### config.mk
export PLATFORM = ihp-sg13g2
export DESIGN_NAME = instr_fetch_unit
export DESIGN_NICKNAME = d
export VERILOG_FILES = /design/src/rtl/instr_fetch_unit.sv
export SDC_FILE = /design/constraint.sdc
export NUM_CORES = 1
export LEC_CHECK = 0
export ABC_CLOCK_PERIOD_IN_PS = 2900
export BUFFER_PORTS_ARGS = -buffer_cell sg13g2_buf_2
export CAP_MARGIN = 20
export CORE_MARGIN = 35
export CORE_UTILIZATION = 30
export DETAILED_ROUTE_END_ITERATION = 7
export PLACE_DENSITY = 0.49
export SLEW_MARGIN = 25
export SYNTH_ARGS = -nofsm -noshare
export SYNTH_HDL_FRONTEND = slang
export SYNTH_SLANG_ARGS = --single-unit
### constraint.sdc
create_clock -name CLK -period 2.9 [get_ports CLK]
set_clock_uncertainty 0.1 [all_clocks]
set_input_delay 0.145 -clock CLK [delete_from_list [all_inputs] [get_ports CLK]]
set_output_delay 0.145 -clock CLK [all_outputs]
set_load 0.02 [all_outputs]
### src/rtl/instr_fetch_unit.sv
// Fetch stage ahead of the multicycle control FSM: owns the PC, fetches over imem req/ack,
// buffers the word and loads INSTRUCAO on LOAD_IR. Optional fetch timeout: FETCH_TIMEOUT_EN.
//
// state  | meaning
// F_REQ  | request outstanding for PC (imem_req=1)
// F_HOLD | buffer holds the word at PC (instr_ready=1)
// F_DROP | one-cycle request retraction after a PC change mid-fetch
module instr_fetch_unit #(
  parameter int              PC_W        = 64,
  parameter logic [PC_W-1:0] RESET_PC    = '0,
  parameter int              TIMEOUT_CYC = 15
) (
  input  logic            CLK,
  input  logic            RST,
  input  logic            WRITE_PC,
  input  logic [PC_W-1:0] PC_IN,
  input  logic            LOAD_IR,
  output logic            imem_req,
  output logic [PC_W-1:0] imem_addr,
  input  logic            imem_ack,
  input  logic [31:0]     imem_rdata,
  output logic [PC_W-1:0] PC,
  output logic [31:0]     INSTRUCAO,
  output logic [6:0]      op_code,
  output logic            instr_ready,
  output logic            fetch_err
);

  localparam logic [31:0] NOP_WORD = 32'h0000_0013;

  if (TIMEOUT_CYC < 1) begin : g_timeout_range
    $error("instr_fetch_unit: TIMEOUT_CYC must be at least 1");
  end

  typedef enum logic [1:0] {F_REQ, F_HOLD, F_DROP} state_t;

  state_t      state, state_nxt;
  logic [31:0] instr_buf;
  logic        ir_pending;
  logic        ack_take;
  logic        fill_nop;
  logic        timeout_hit;
  logic        ir_wanted;

  always_ff @(posedge CLK) begin
    if (RST) state <= F_REQ;
    else     state <= state_nxt;
  end

  always_comb begin
    state_nxt = state;
    case (state)
      F_REQ: begin
        if (WRITE_PC)                      state_nxt = F_DROP;
        else if (imem_ack || timeout_hit)  state_nxt = F_HOLD;
      end
      F_HOLD: if (WRITE_PC) state_nxt = F_REQ;
      F_DROP: state_nxt = WRITE_PC ? F_DROP : F_REQ;
      default: state_nxt = F_REQ;
    endcase
  end

  // A PC write in F_REQ discards any ack or timeout of that same cycle.
  always_comb begin
    imem_req    = (state == F_REQ) && !RST;
    instr_ready = (state == F_HOLD);
    ack_take    = (state == F_REQ) && imem_ack && !WRITE_PC;
    fill_nop    = timeout_hit && !WRITE_PC;
  end

  assign imem_addr = PC;
  assign op_code   = INSTRUCAO[6:0];
  assign ir_wanted = LOAD_IR || ir_pending;

  always_ff @(posedge CLK) begin
    if (RST) begin
      PC         <= RESET_PC;
      instr_buf  <= 32'h0;
      INSTRUCAO  <= 32'h0;
      ir_pending <= 1'b0;
    end else begin
      if (WRITE_PC) PC <= PC_IN;

      if (ack_take)      instr_buf <= imem_rdata;
      else if (fill_nop) instr_buf <= NOP_WORD;

      // IR always takes the buffered (old-PC) word when ready, even alongside a PC write.
      if (LOAD_IR && instr_ready) begin
        INSTRUCAO <= instr_buf;
      end else if (ir_wanted && ack_take) begin
        INSTRUCAO  <= imem_rdata;
        ir_pending <= 1'b0;
      end else if (ir_wanted && fill_nop) begin
        INSTRUCAO  <= NOP_WORD;
        ir_pending <= 1'b0;
      end else if (LOAD_IR) begin
        ir_pending <= 1'b1;
      end
    end
  end

`ifdef FETCH_TIMEOUT_EN
  localparam int CNT_W = $clog2(TIMEOUT_CYC + 1);

  logic [CNT_W-1:0] tmo_cnt;

  assign timeout_hit = (state == F_REQ) && !imem_ack &&
                       (tmo_cnt == CNT_W'(TIMEOUT_CYC - 1));

  always_ff @(posedge CLK) begin
    if (RST) begin
      tmo_cnt   <= '0;
      fetch_err <= 1'b0;
    end else begin
      if (state != F_REQ || state_nxt != F_REQ || imem_ack) tmo_cnt <= '0;
      else                                                  tmo_cnt <= tmo_cnt + 1'b1;
      if (fill_nop) fetch_err <= 1'b1;
    end
  end
`else
  assign timeout_hit = 1'b0;
  assign fetch_err   = 1'b0;
`endif

endmodule
==> flow_summary.json, run 1 <==
{
  "io_buffer_count": 269,
  "cp_data_arrival_time_ns": 1.86,
  "netlist_instances": 688,
  "synth_comb_area_leader": "simple AND/OR/NAND/NOR gates",
  "die_h_um": 268.0,
  "core_sq_um": 38120,
  "rsz0062_at_grt": "false",
  "dr.pass1.iters": 4,
  "synth_cell_type_count": 24,
  "yosys_warnings": 1,
  "setup_viol": 0,
  "gr-total-overflow": 0,
  "regArea_sq_um": 6418,
  "multi_input_area_sq_um": 4097,
  "grt_pass1_vias": 6235,
  "max_freq_mhz": 579.7,
  "antenna_found_initial": 0,
  "drv_slew": 0,
  "crit_path_start": "imem_ack",
  "maxCapViolCount": 0,
  "antennaDiodeCount": 0,
  "crit_path_frequent_cell": "buf_1",
  "end_kind": "flip-flop",
  "wl_um": 34260,
  "fin_tns_setup_ns": 0,
  "ff2ff_setup_slack_ns": 1.22,
  "cp_max_fo": 8,
  "cts_buffer_depth": 3,
  "period_minus_slack_ns": 1.725,
  "path_buf_inv": 4,
  "slowest_delay_ns": 0.54,
  "start_util": 0.3086,
  "avgSynthCellArea_sq_um": 17.10,
  "r2r_end": "INSTRUCAO[30]",
  "holdCritPathClass": "in -> reg",
  "clkLatencyLatePin_ns": 0.37,
  "status": "finished with violations",
  "layout-drive-gt1-share": 0.3246,
  "wl_per_cell_um": 28.89,
  "crit_type": "in -> reg",
  "crit_slowest_cell": "a221oi_1",
  "htreeDepth": 5,
  "root_buffer": "buf_8",
  "nFillCells": 2297,
  "path_delay_family": "buffers and inverters",
  "synth-seq-area-share": 0.5454,
  "synth.area.top_cells": "dfrbpq_1 55%, nand2_1 12%, a21oi_1 7.4%",
  "p_leak_nw": 1406,
  "tightest_slew_ns": 0.6299,
  "grt_pass1_wl_um": 49100,
  "synthMuxAreaShare": 0.04934,
  "drtAntennaViolNets": 0,
  "endpoint": "INSTRUCAO[22]",
  "io_pins": 271,
  "yosys.area_share.simple": 0.1841,
  "rows": 51,
  "routed-via-count": 5683,
  "synth_compound_area_frac": 0.1147,
  "cts_tree": "built",
  "relSlewSlack": 0.7488,
  "grt_max_degree": 17,
  "die_w_um": 268.0,
  "cp-start-kind": "input port",
  "cts_made_buffers": 49,
  "cp_num_cells": 8,
  "synth-seq-cells": 131,
  "drc": 0,
  "r2r_cells": 7,
  "r2r-start": "state[0]",
  "tap_cells": 0,
  "finalCritPeriodShare": 0.5948,
  "cts.sinks": 131,
  "viasPerCell": 4.792,
  "synthesis.area_sq_um": 11770,
  "synth-xor-area-share": 0,
  "area_delta_synth_final_pct": 49.68,
  "hold_viol": 0,
  "cts.clk_slew.worst_paths_ns": 0.02,
  "grt_usage": 0.06192,
  "routabilityCongestion": 0.6255,
  "synth_top_area_frac": 0.5454,
  "cp_cell_sequence": "dlygate4sd3_1 -> buf_2 -> nand2b_2 -> a221oi_1 -> buf_1 -> buf_1 -> nand2b_1 -> a21oi_2",
  "required_ns": 3.04,
  "violations": "max-fanout violations",
  "post-route-util": 0.4620,
  "drv_fanout": 1,
  "synth_top_cell_by_area": "dfrbpq_1",
  "dp_hpwl_um": 27530,
  "peakVddDrop_v": 0.01273,
  "die_area_sq_um": 71850,
  "p_per_area_nw_per_um2": 307.5,
  "drt_iter0_markers": 230,
  "final_nets": 1286
}
-- power breakdown --
part	internal, W	switching, W	total [W]
logic	0.000242	0.000270	0.000512
registers	0.00255	0.0000398	0.00259
clock network	0.00164	0.000672	0.00231
total	0.00443	0.000982	0.00542
-- metrics by stage --
stage | setup WS (ns) | power [W] | hold WS (ns) | cells | area, sq um
floorplan | 1.789 | 0.002879 | 0.1508 | 818 | 12710
detailed placement | 1.034 | 0.003041 | 0.1909 | 1031 | 14410
CTS | 1.092 | 0.005460 | 0.01683 | 1186 | 17610
finish | 1.175 | 0.005416 | 0.02273 | 1186 | 17610
global route | 0.9338 | 0.005597 | 0.03048 | 1186 | 17610
global placement | 1.093 | 0.003040 | 0.1855 | 1031 | 14410
-- state kept, by name, indices dropped and copies added, names as in the netlist --
register    count
INSTRUCAO      32
PC             64
ir_pending      1
state           2
instr_buf      32
-- routing by layer --
metal	GRT usage	vias to the layer above	wire length, um
Metal4	0.001229	0	252
Metal2	0.1486	2527	18630
Metal1	-	3126	-
Metal3	0.1021	30	15380
Metal5	0	-	0
-- worst register-to-register path, stage delays in order, from the launching register on --
cell and delay, ns:
dfrbpq_1 0.18, buf_1 0.15, nand3b_1 0.38, buf_1 0.23
buf_1 0.20, mux2_1 0.19, nand2_2 0.06, a21oi_2 0.07
-- cell usage in the layout (no fill, tap or decap), drive strengths merged --
| master | Yosys | routed |
|---|---|---|
| nand3b | 1 | 1 |
| tiehi | 1 | 131 |
| dlygate4sd3 | 0 | 103 |
| nor3 | 4 | 4 |
| mux2 | 32 | 32 |
| a21oi | 128 | 128 |
| a221oi | 1 | 1 |
| buf | 122 | 384 |
| nand2 | 224 | 224 |
| inv | 3 | 6 |
| nand2b | 34 | 34 |
| nor2b | 1 | 1 |
| nor2 | 3 | 3 |
| nor4 | 1 | 1 |
| dfrbpq | 131 | 131 |
| or3 | 1 | 1 |
| tielo | 1 | 1 |
-- how the worst min path moves through the flow --
| stage | from | end | slack, ns | depth (start not counted) |
|---|---|---|---|---|
| floorplan | PC_IN[42] | PC[42] | 0.15 | 2 |
| global placement | instr_buf[7] | instr_buf[7] | 0.19 | 2 |
| detailed placement | instr_buf[20] | instr_buf[20] | 0.19 | 2 |
| CTS | WRITE_PC | PC[4] | 0.02 | 4 |
| global route | WRITE_PC | PC[4] | 0.03 | 4 |
| finish | WRITE_PC | PC[4] | 0.02 | 4 |
-- synth_stat cells --
| cell type | instances |
|---|---|
| nand2b_1 | 33 |
| buf_16 | 6 |
| nor4_1 | 1 |
| mux2_1 | 32 |
| nand2_2 | 32 |
| nor3_1 | 3 |
| tielo | 1 |
| nand2b_2 | 1 |
| nand2_1 | 192 |
| buf_1 | 101 |
| nor3_2 | 1 |
| inv_1 | 3 |
| a221oi_1 | 1 |
| a21oi_2 | 32 |
| nor2b_1 | 1 |
| buf_4 | 4 |
| dfrbpq_1 | 131 |
| a21oi_1 | 96 |
| or3_1 | 1 |
| nand3b_1 | 1 |
| buf_2 | 7 |
| buf_8 | 4 |
| nor2_1 | 3 |
| tiehi | 1 |
-- logic make-up (layout without fill, tap and decap cells) --
| logic type | Yosys count | count (layout) |
|---|---|---|
| other | 2 | 132 |
| AO/OA/AOI/OAI | 129 | 129 |
| multiplexers | 32 | 32 |
| flip-flops | 131 | 131 |
| buffers and inverters | 125 | 493 |
| AND/OR/NAND/NOR | 269 | 269 |
-- what timing repair did --
| item | CTS | global route |
|---|---|---|
| hold buffers | 103 | 0 |
| endpoints found under the hold margin | 130 | 0 |
| resized for setup | 0 | 0 |
| setup buffers | 0 | 0 |
-- final cells by class --
cell class | instances | area share
sequential | 131 | 0.3644
timing repair buffer | 438 | 0.2614
multi-input combinational | 430 | 0.2326
clock buffer | 49 | 0.08540
tie | 132 | 0.05439
clock inverter | 3 | 0.0009272
inverter | 3 | 0.0009272
Power figures use the tool's default switching activity.
==> run 2, diff against run 1 <==
--- a/config.mk
+++ b/config.mk
@@ -5,13 +5,14 @@
 export SDC_FILE = /design/constraint.sdc
 export NUM_CORES = 1
 export LEC_CHECK = 0
-export ABC_CLOCK_PERIOD_IN_PS = 2900
+export ABC_AREA = 1
+export ABC_CLOCK_PERIOD_IN_PS = 1500
 export BUFFER_PORTS_ARGS = -buffer_cell sg13g2_buf_2
 export CAP_MARGIN = 20
 export CORE_MARGIN = 35
 export CORE_UTILIZATION = 30
 export DETAILED_ROUTE_END_ITERATION = 7
-export PLACE_DENSITY = 0.49
+export PLACE_DENSITY = 0.51
 export SLEW_MARGIN = 25
 export SYNTH_ARGS = -nofsm -noshare
 export SYNTH_HDL_FRONTEND = slang
==> constraint.sdc (replaced) <==
create_clock -name CLK -period 1.5 [get_ports CLK]
set_clock_uncertainty 0.1 [all_clocks]
set_input_delay 0.075 -clock CLK [delete_from_list [all_inputs] [get_ports CLK]]
set_output_delay 0.075 -clock CLK [all_outputs]
set_load 0.02 [all_outputs]
==> run 2 against run 1 <==
  * The run still ends with max-fanout violations unresolved
  * Area after synthesis is 0.59% lower
  * Power is 98% higher
  * Utilization is 1.0 points higher
  * Largest cell class unchanged
==> flow_summary.json, run 2 <==
{
  "synth-seq-area-share": 0.5486,
  "final_common_cell": "buf_2",
  "synth_top_area_frac": 0.5486,
  "avgSynthCellArea_sq_um": 14.79,
  "drt_iter0_markers": 199,
  "synthesis.area_sq_um": 11700,
  "violations": "max-fanout violations",
  "grt_pass1_wl_um": 49980,
  "ys.flop_type": "dfrbpq_1",
  "cts_made_buffers": 49,
  "fin_tns_setup_ns": 0,
  "setup_slack_ns": 0.1012,
  "dpl_worst_slack_ns": 0.1850,
  "wl_per_cell_um": 26.03,
  "io_pins": 271,
  "largest_reg_flops": 64,
  "die_w_um": 267.5,
  "routed-via-count": 6163,
  "root_buffer": "buf_8",
  "antennaDiodeCount": 0,
  "clkLatencyLatePin_ns": 0.36,
  "die_h_um": 267.5,
  "rows": 51,
  "gr-total-overflow": 0,
  "cp_num_cells": 8,
  "post-synth-top-count-cell": "inv_1",
  "tightest_slew_ns": 0.2533,
  "ff2ff_setup_slack_ns": 0.21,
  "start_util": 0.3076,
  "yosys_warnings": 1,
  "nFillCells": 2306,
  "die_area_sq_um": 71530,
  "p_leak_nw": 1381,
  "htreeDepth": 5,
  "period_minus_slack_ns": 1.399,
  "grt_pass1_vias": 6777,
  "tap_cells": 0,
  "drv_fanout": 1,
  "synth_top_cell_by_area": "dfrbpq_1",
  "core_sq_um": 38030,
  "cp_cell_sequence": "dlygate4sd3_1 -> buf_2 -> inv_1 -> buf_2 -> buf_1 -> o21ai_1 -> a21oi_1 -> dlygate4sd3_1",
  "setup_viol": 0,
  "end_kind": "flip-flop",
  "r2r_cells": 9,
  "area_delta_synth_final_pct": 53.51,
  "cts_setup_buffers": 0,
  "cp_data_arrival_time_ns": 1.55,
  "crit_type": "in -> reg",
  "dp_hpwl_um": 27300,
  "path_buf_inv": 6,
  "routabilityCongestion": 0.6054,
  "cts.sinks": 131,
  "finalCritPeriodShare": 0.9325,
  "path_delay_family": "buffers and inverters",
  "max_freq_mhz": 714.9,
  "yosys-top-cells-count": "132 x inv_1, 131 x dfrbpq_1, 129 x o21ai_1",
  "min_path_cells": 3,
  "required_ns": 1.65,
  "layout-drive-gt1-share": 0.2758,
  "cp_max_fo": 8,
  "viasPerCell": 4.708,
  "wl_um": 34070,
  "netlist_instances": 791,
  "largestRegisters": "PC (64), INSTRUCAO (32), instr_buf (32)",
  "p_per_area_nw_per_um2": 597.2,
  "cts.clk_slew.worst_paths_ns": 0.03,
  "status": "finished with violations",
  "final_nets": 1409,
  "regMostFlops": "PC",
  "cts_tree": "built",
  "io_buffer_count": 269,
  "grt_max_degree": 17,
  "dr.pass1.iters": 4,
  "peakVddDrop_v": 0.008119,
  "synth-seq-cells": 131,
  "crit_slowest_cell": "dlygate4sd3_1",
  "final_cell_mix": "275 x buf_2, 135 x inv_1, 131 x dfrbpq_1, 131 x tiehi, 129 x o21ai_1",
  "synth_cell_type_count": 18,
  "grt_usage": 0.06232,
  "cts_buffer_depth": 3,
  "antenna_found_initial": 0,
  "drv_slew": 0,
  "hold_viol": 0,
  "holdCritPathClass": "in -> reg",
  "drc": 0,
  "relSlewSlack": 0.8990,
  "slowest_delay_ns": 0.38,
  "maxCapViolCount": 0,
  "synth.area.top_cells": "dfrbpq_1 55%, o21ai_1 10%, a21oi_1 7.5%",
  "cp-start-kind": "input port",
  "rsz0062_at_grt": "false",
  "drtAntennaViolNets": 0
}
run 2: cell count changes after synthesis, sizes merged, moves of 4 or more:
cell    change
buf         +4
a21oi      -31
inv       +130
nand2     -155
mux2       -32
nand3      +34
o21ai     +129
nand2b     -34
nor2       +65
run 2: path summary, 6_finish.rpt:
| kind | startpoint | to |
|---|---|---|
| worst max register to register | state[0] | INSTRUCAO[19] |
| worst min-delay path | WRITE_PC | PC[49] |
| worst min register to register | instr_buf[30] | instr_buf[30] |
| worst max-delay path | RST | PC[1] |
run 2: layout make-up:
type | instances | area, sq um | area share
clock buffer | 49 | 1504 | 0.08376
clock inverter | 3 | 16.33 | 0.0009094
inverter | 133 | 725.8 | 0.04042
multi-input combinational | 399 | 3498 | 0.1948
sequential | 131 | 6418 | 0.3574
tie | 132 | 958.0 | 0.05335
timing repair buffer | 462 | 4837 | 0.2694
run 2: per-layer routing:
metal,part of all wire,wire length (um),vias up,GRT usage
Metal4,0.0042,143,0,0
Metal2,0.51,17270,2695,0.1404
Metal5,0,0,-,0
Metal3,0.49,16650,28,0.1114
Metal1,-,-,3440,-
run 2: logic make-up after synthesis:
group / synth area share
buffers and inverters: 0.1511
AO/OA/AOI/OAI: 0.1753
AND/OR/NAND/NOR: 0.1238
flip-flops: 0.5486
other: 0.001241
run 2: what timing repair did:
action,4_1_cts,5_1_grt
setup endpoints to repair,0,4
resized for setup,0,3
hold buffers,106,0
hold endpoints to repair,130,0
run 2: report_power, final:
part / total (W) / switching [W] / internal, W
logic: 0.00116 / 0.000649 / 0.000514
clock network: 0.00445 / 0.00129 / 0.00316
registers: 0.00511 / 0.0000942 / 0.00501
run 2: tightest hold or removal path, stage by stage:
cell     delay, ns
buf_2         0.12
buf_1         0.16
a21oi_1       0.08
run 2: through the flow:
step	hold slack [ns]	std cells	total power [W]	utilization	area, sq um
after floorplan	0.03085	921	0.005705	-	12640
after global placement	0.1180	1151	0.006134	0.3865	14700
after detailed placement	0.1170	1151	0.006138	0.3865	14700
after CTS	0.01245	1309	0.01083	0.4720	17950
after global routing	0.02939	1309	0.01115	0.4722	17960
final	0.02992	1309	0.01072	0.4722	17960
==> run 3, diff against run 2 <==
--- a/config.mk
+++ b/config.mk
@@ -6,13 +6,13 @@
 export NUM_CORES = 1
 export LEC_CHECK = 0
 export ABC_AREA = 1
-export ABC_CLOCK_PERIOD_IN_PS = 1500
+export ABC_CLOCK_PERIOD_IN_PS = 1300
 export BUFFER_PORTS_ARGS = -buffer_cell sg13g2_buf_2
 export CAP_MARGIN = 20
 export CORE_MARGIN = 35
 export CORE_UTILIZATION = 30
 export DETAILED_ROUTE_END_ITERATION = 7
-export PLACE_DENSITY = 0.51
+export PLACE_DENSITY = 0.49
 export SLEW_MARGIN = 25
 export SYNTH_ARGS = -nofsm -noshare
 export SYNTH_HDL_FRONTEND = slang
==> constraint.sdc (replaced) <==
create_clock -name CLK -period 1.3 [get_ports CLK]
set_clock_uncertainty 0.1 [all_clocks]
set_input_delay 0.065 -clock CLK [delete_from_list [all_inputs] [get_ports CLK]]
set_output_delay 0.065 -clock CLK [all_outputs]
set_load 0.02 [all_outputs]
==> run 3 against run 2 <==
  * The run still ends with max-fanout violations unresolved
  * Utilization grew 0.12 points
  * Register-to-register slack worse by 0.08 ns
  * Clock-buffer cell count did not move
==> flow_summary.json, run 3 (synthesis gave the netlist of run 2 again) <==
{
  "finalCritPeriodShare": 0.9029,
  "antennaDiodeCount": 0,
  "cp_cell_sequence": "inv_2 -> nor2_2 -> nand2_2 -> buf_8 -> buf_1 -> buf_2 -> o21ai_1 -> nor2_2 -> nor2_1",
  "drtAntennaViolNets": 0,
  "required_ns": 1.44,
  "maxCapViolCount": 0,
  "drv_fanout": 1,
  "final_cell_mix": "284 x buf_2, 135 x inv_1, 131 x dfrbpq_1, 131 x tiehi, 129 x o21ai_1",
  "die_h_um": 267.5,
  "hold_viol": 0,
  "routabilityCongestion": 0.6038,
  "tap_cells": 0,
  "core_sq_um": 38030,
  "regMostFlops": "PC",
  "wl_per_cell_um": 25.95,
  "wl_um": 33920,
  "tightest_slew_ns": 0.1995,
  "cts_buffer_depth": 3,
  "globalRoutemetal2Util": 0.1389,
  "max_freq_mhz": 852.0,
  "top_usage_layer": "Metal2",
  "dp_hpwl_um": 27530,
  "io_buffer_count": 269,
  "path_delay_family": "buffers and inverters",
  "cts_setup_buffers": 0,
  "violations": "max-fanout violations",
  "crit_path_frequent_cell": "nor2_2",
  "power.share.sequential": 0.476,
  "total_power_w": 0.01238,
  "setup_viol": 0,
  "crit_slowest_cell": "dfrbpq_1",
  "start_util": 0.3076,
  "p_per_area_nw_per_um2": 687.8,
  "antenna_found_initial": 0,
  "gr-total-overflow": 0,
  "io_pins": 271,
  "fin_tns_setup_ns": 0,
  "holdCritPathClass": "in -> reg",
  "final_nets": 1407,
  "final_common_cell": "buf_2",
  "swShare": 0.1900,
  "rsz0062_at_grt": "false",
  "rows": 51,
  "grt_pass1_wl_um": 49180,
  "cp_max_fo": 8,
  "end_kind": "flip-flop",
  "htreeDepth": 5,
  "routed-via-count": 6105,
  "comb_power_share": 0.109,
  "cts.clk_slew.worst_paths_ns": 0.02,
  "viasPerCell": 4.671,
  "internal_power_w": 0.01003,
  "drc": 0,
  "status": "finished with violations",
  "cp-start-kind": "flip-flop",
  "switchingPower_w": 0.002353,
  "setup_slack_ns": 0.1263,
  "p_leak_nw": 1383,
  "period_minus_slack_ns": 1.174,
  "layout-drive-gt1-share": 0.2892,
  "drv_slew": 0,
  "grt_usage": 0.06140,
  "cts_made_buffers": 49,
  "area_delta_synth_final_pct": 53.92,
  "crit_path_start": "state[0]",
  "grtUsagemetal3": 0.1093,
  "post-route-util": 0.4734,
  "peakVddDrop_v": 0.01082,
  "dr.pass1.iters": 4,
  "drt_iter0_markers": 279,
  "r2r-start": "state[0]",
  "slowest_delay_ns": 0.21,
  "clkPwrFrac": 0.415,
  "root_buffer": "buf_8",
  "die_w_um": 267.5,
  "clkLatencyLatePin_ns": 0.37,
  "die_area_sq_um": 71530,
  "path_buf_inv": 4,
  "crit_type": "reg -> reg",
  "dpl_worst_slack_ns": 0.06086,
  "relSlewSlack": 0.9205,
  "min_from": "imem_ack",
  "metal4_usage": 0,
  "cts_tree": "built",
  "grt_max_degree": 17,
  "largestRegisters": "PC (64), INSTRUCAO (32), instr_buf (32)",
  "largest_reg_flops": 64,
  "grt_pass1_vias": 6618,
  "cts.sinks": 131,
  "cp_data_arrival_time_ns": 1.31
}
## run 3: cell types whose count changed in the layout (fill, tap and decap cells not counted)
cell	delta
buf_2	+9
buf_8	+5
buf_4	+2
nand2_2	+1
buf_1	-12
dlygate4sd3_1	-6
nand2_1	-1
## run 3: cell type report
class / instances / area [sq um]
Fill cell: 2290 / 20030
Sequential cell: 131 / 6418
Timing Repair Buffer: 460 / 4881
Multi-Input combinational cell: 399 / 3502
Clock buffer: 49 / 1504
Tie cell: 132 / 958.0
Inverter: 133 / 725.8
Clock inverter: 3 / 16.33
## run 3: per-stage QoR
step	hold WS [ns]	area, sq um	std cells
detailed placement	0.1177	14850	1155
finish	0.02260	18000	1307
CTS	0.01172	18000	1307
floorplan	0.02085	12640	921
global route	0.04936	18000	1307
global placement	0.1188	14850	1155
## run 3: worst reg2reg max path, stage by stage (launching register included)
cell      delay [ns]
dfrbpq_1        0.21
inv_2           0.05
nor2_2          0.08
nand2_2         0.10
buf_8           0.11
buf_1           0.08
buf_2           0.11
o21ai_1         0.12
nor2_2          0.05
nor2_1          0.05
## run 3: power by group through the flow
stage	registers (W)	logic, W	clock network [W]
after floorplan	0.00601	0.000569	0
after global placement	0.00593	0.00116	0
after detailed placement	0.00594	0.00116	0
after CTS	0.00590	0.00136	0.00524
after global routing	0.00592	0.00148	0.00547
final	0.00589	0.00135	0.00514
## run 3: final timing paths
check                  endpoint  slack, ns  cells past startpoint
hold / removal    instr_buf[28]       0.02                      6
setup / recovery  INSTRUCAO[20]       0.13                      9
hold reg to reg      ir_pending       0.19                      2
setup reg to reg  INSTRUCAO[20]       0.13                      9
## run 3: timing repair
action | 4_1_cts | 5_1_grt
resized for setup | 0 | 2
endpoints found under the hold margin | 131 | 0
hold buffers | 100 | 0
endpoints found under the setup margin | 0 | 17
## run 3: per-layer routing
metal   share of wire  wire length [um]
Metal2           0.51             17210
Metal3           0.48             16440
Metal4         0.0078               263
Metal5              0                 0
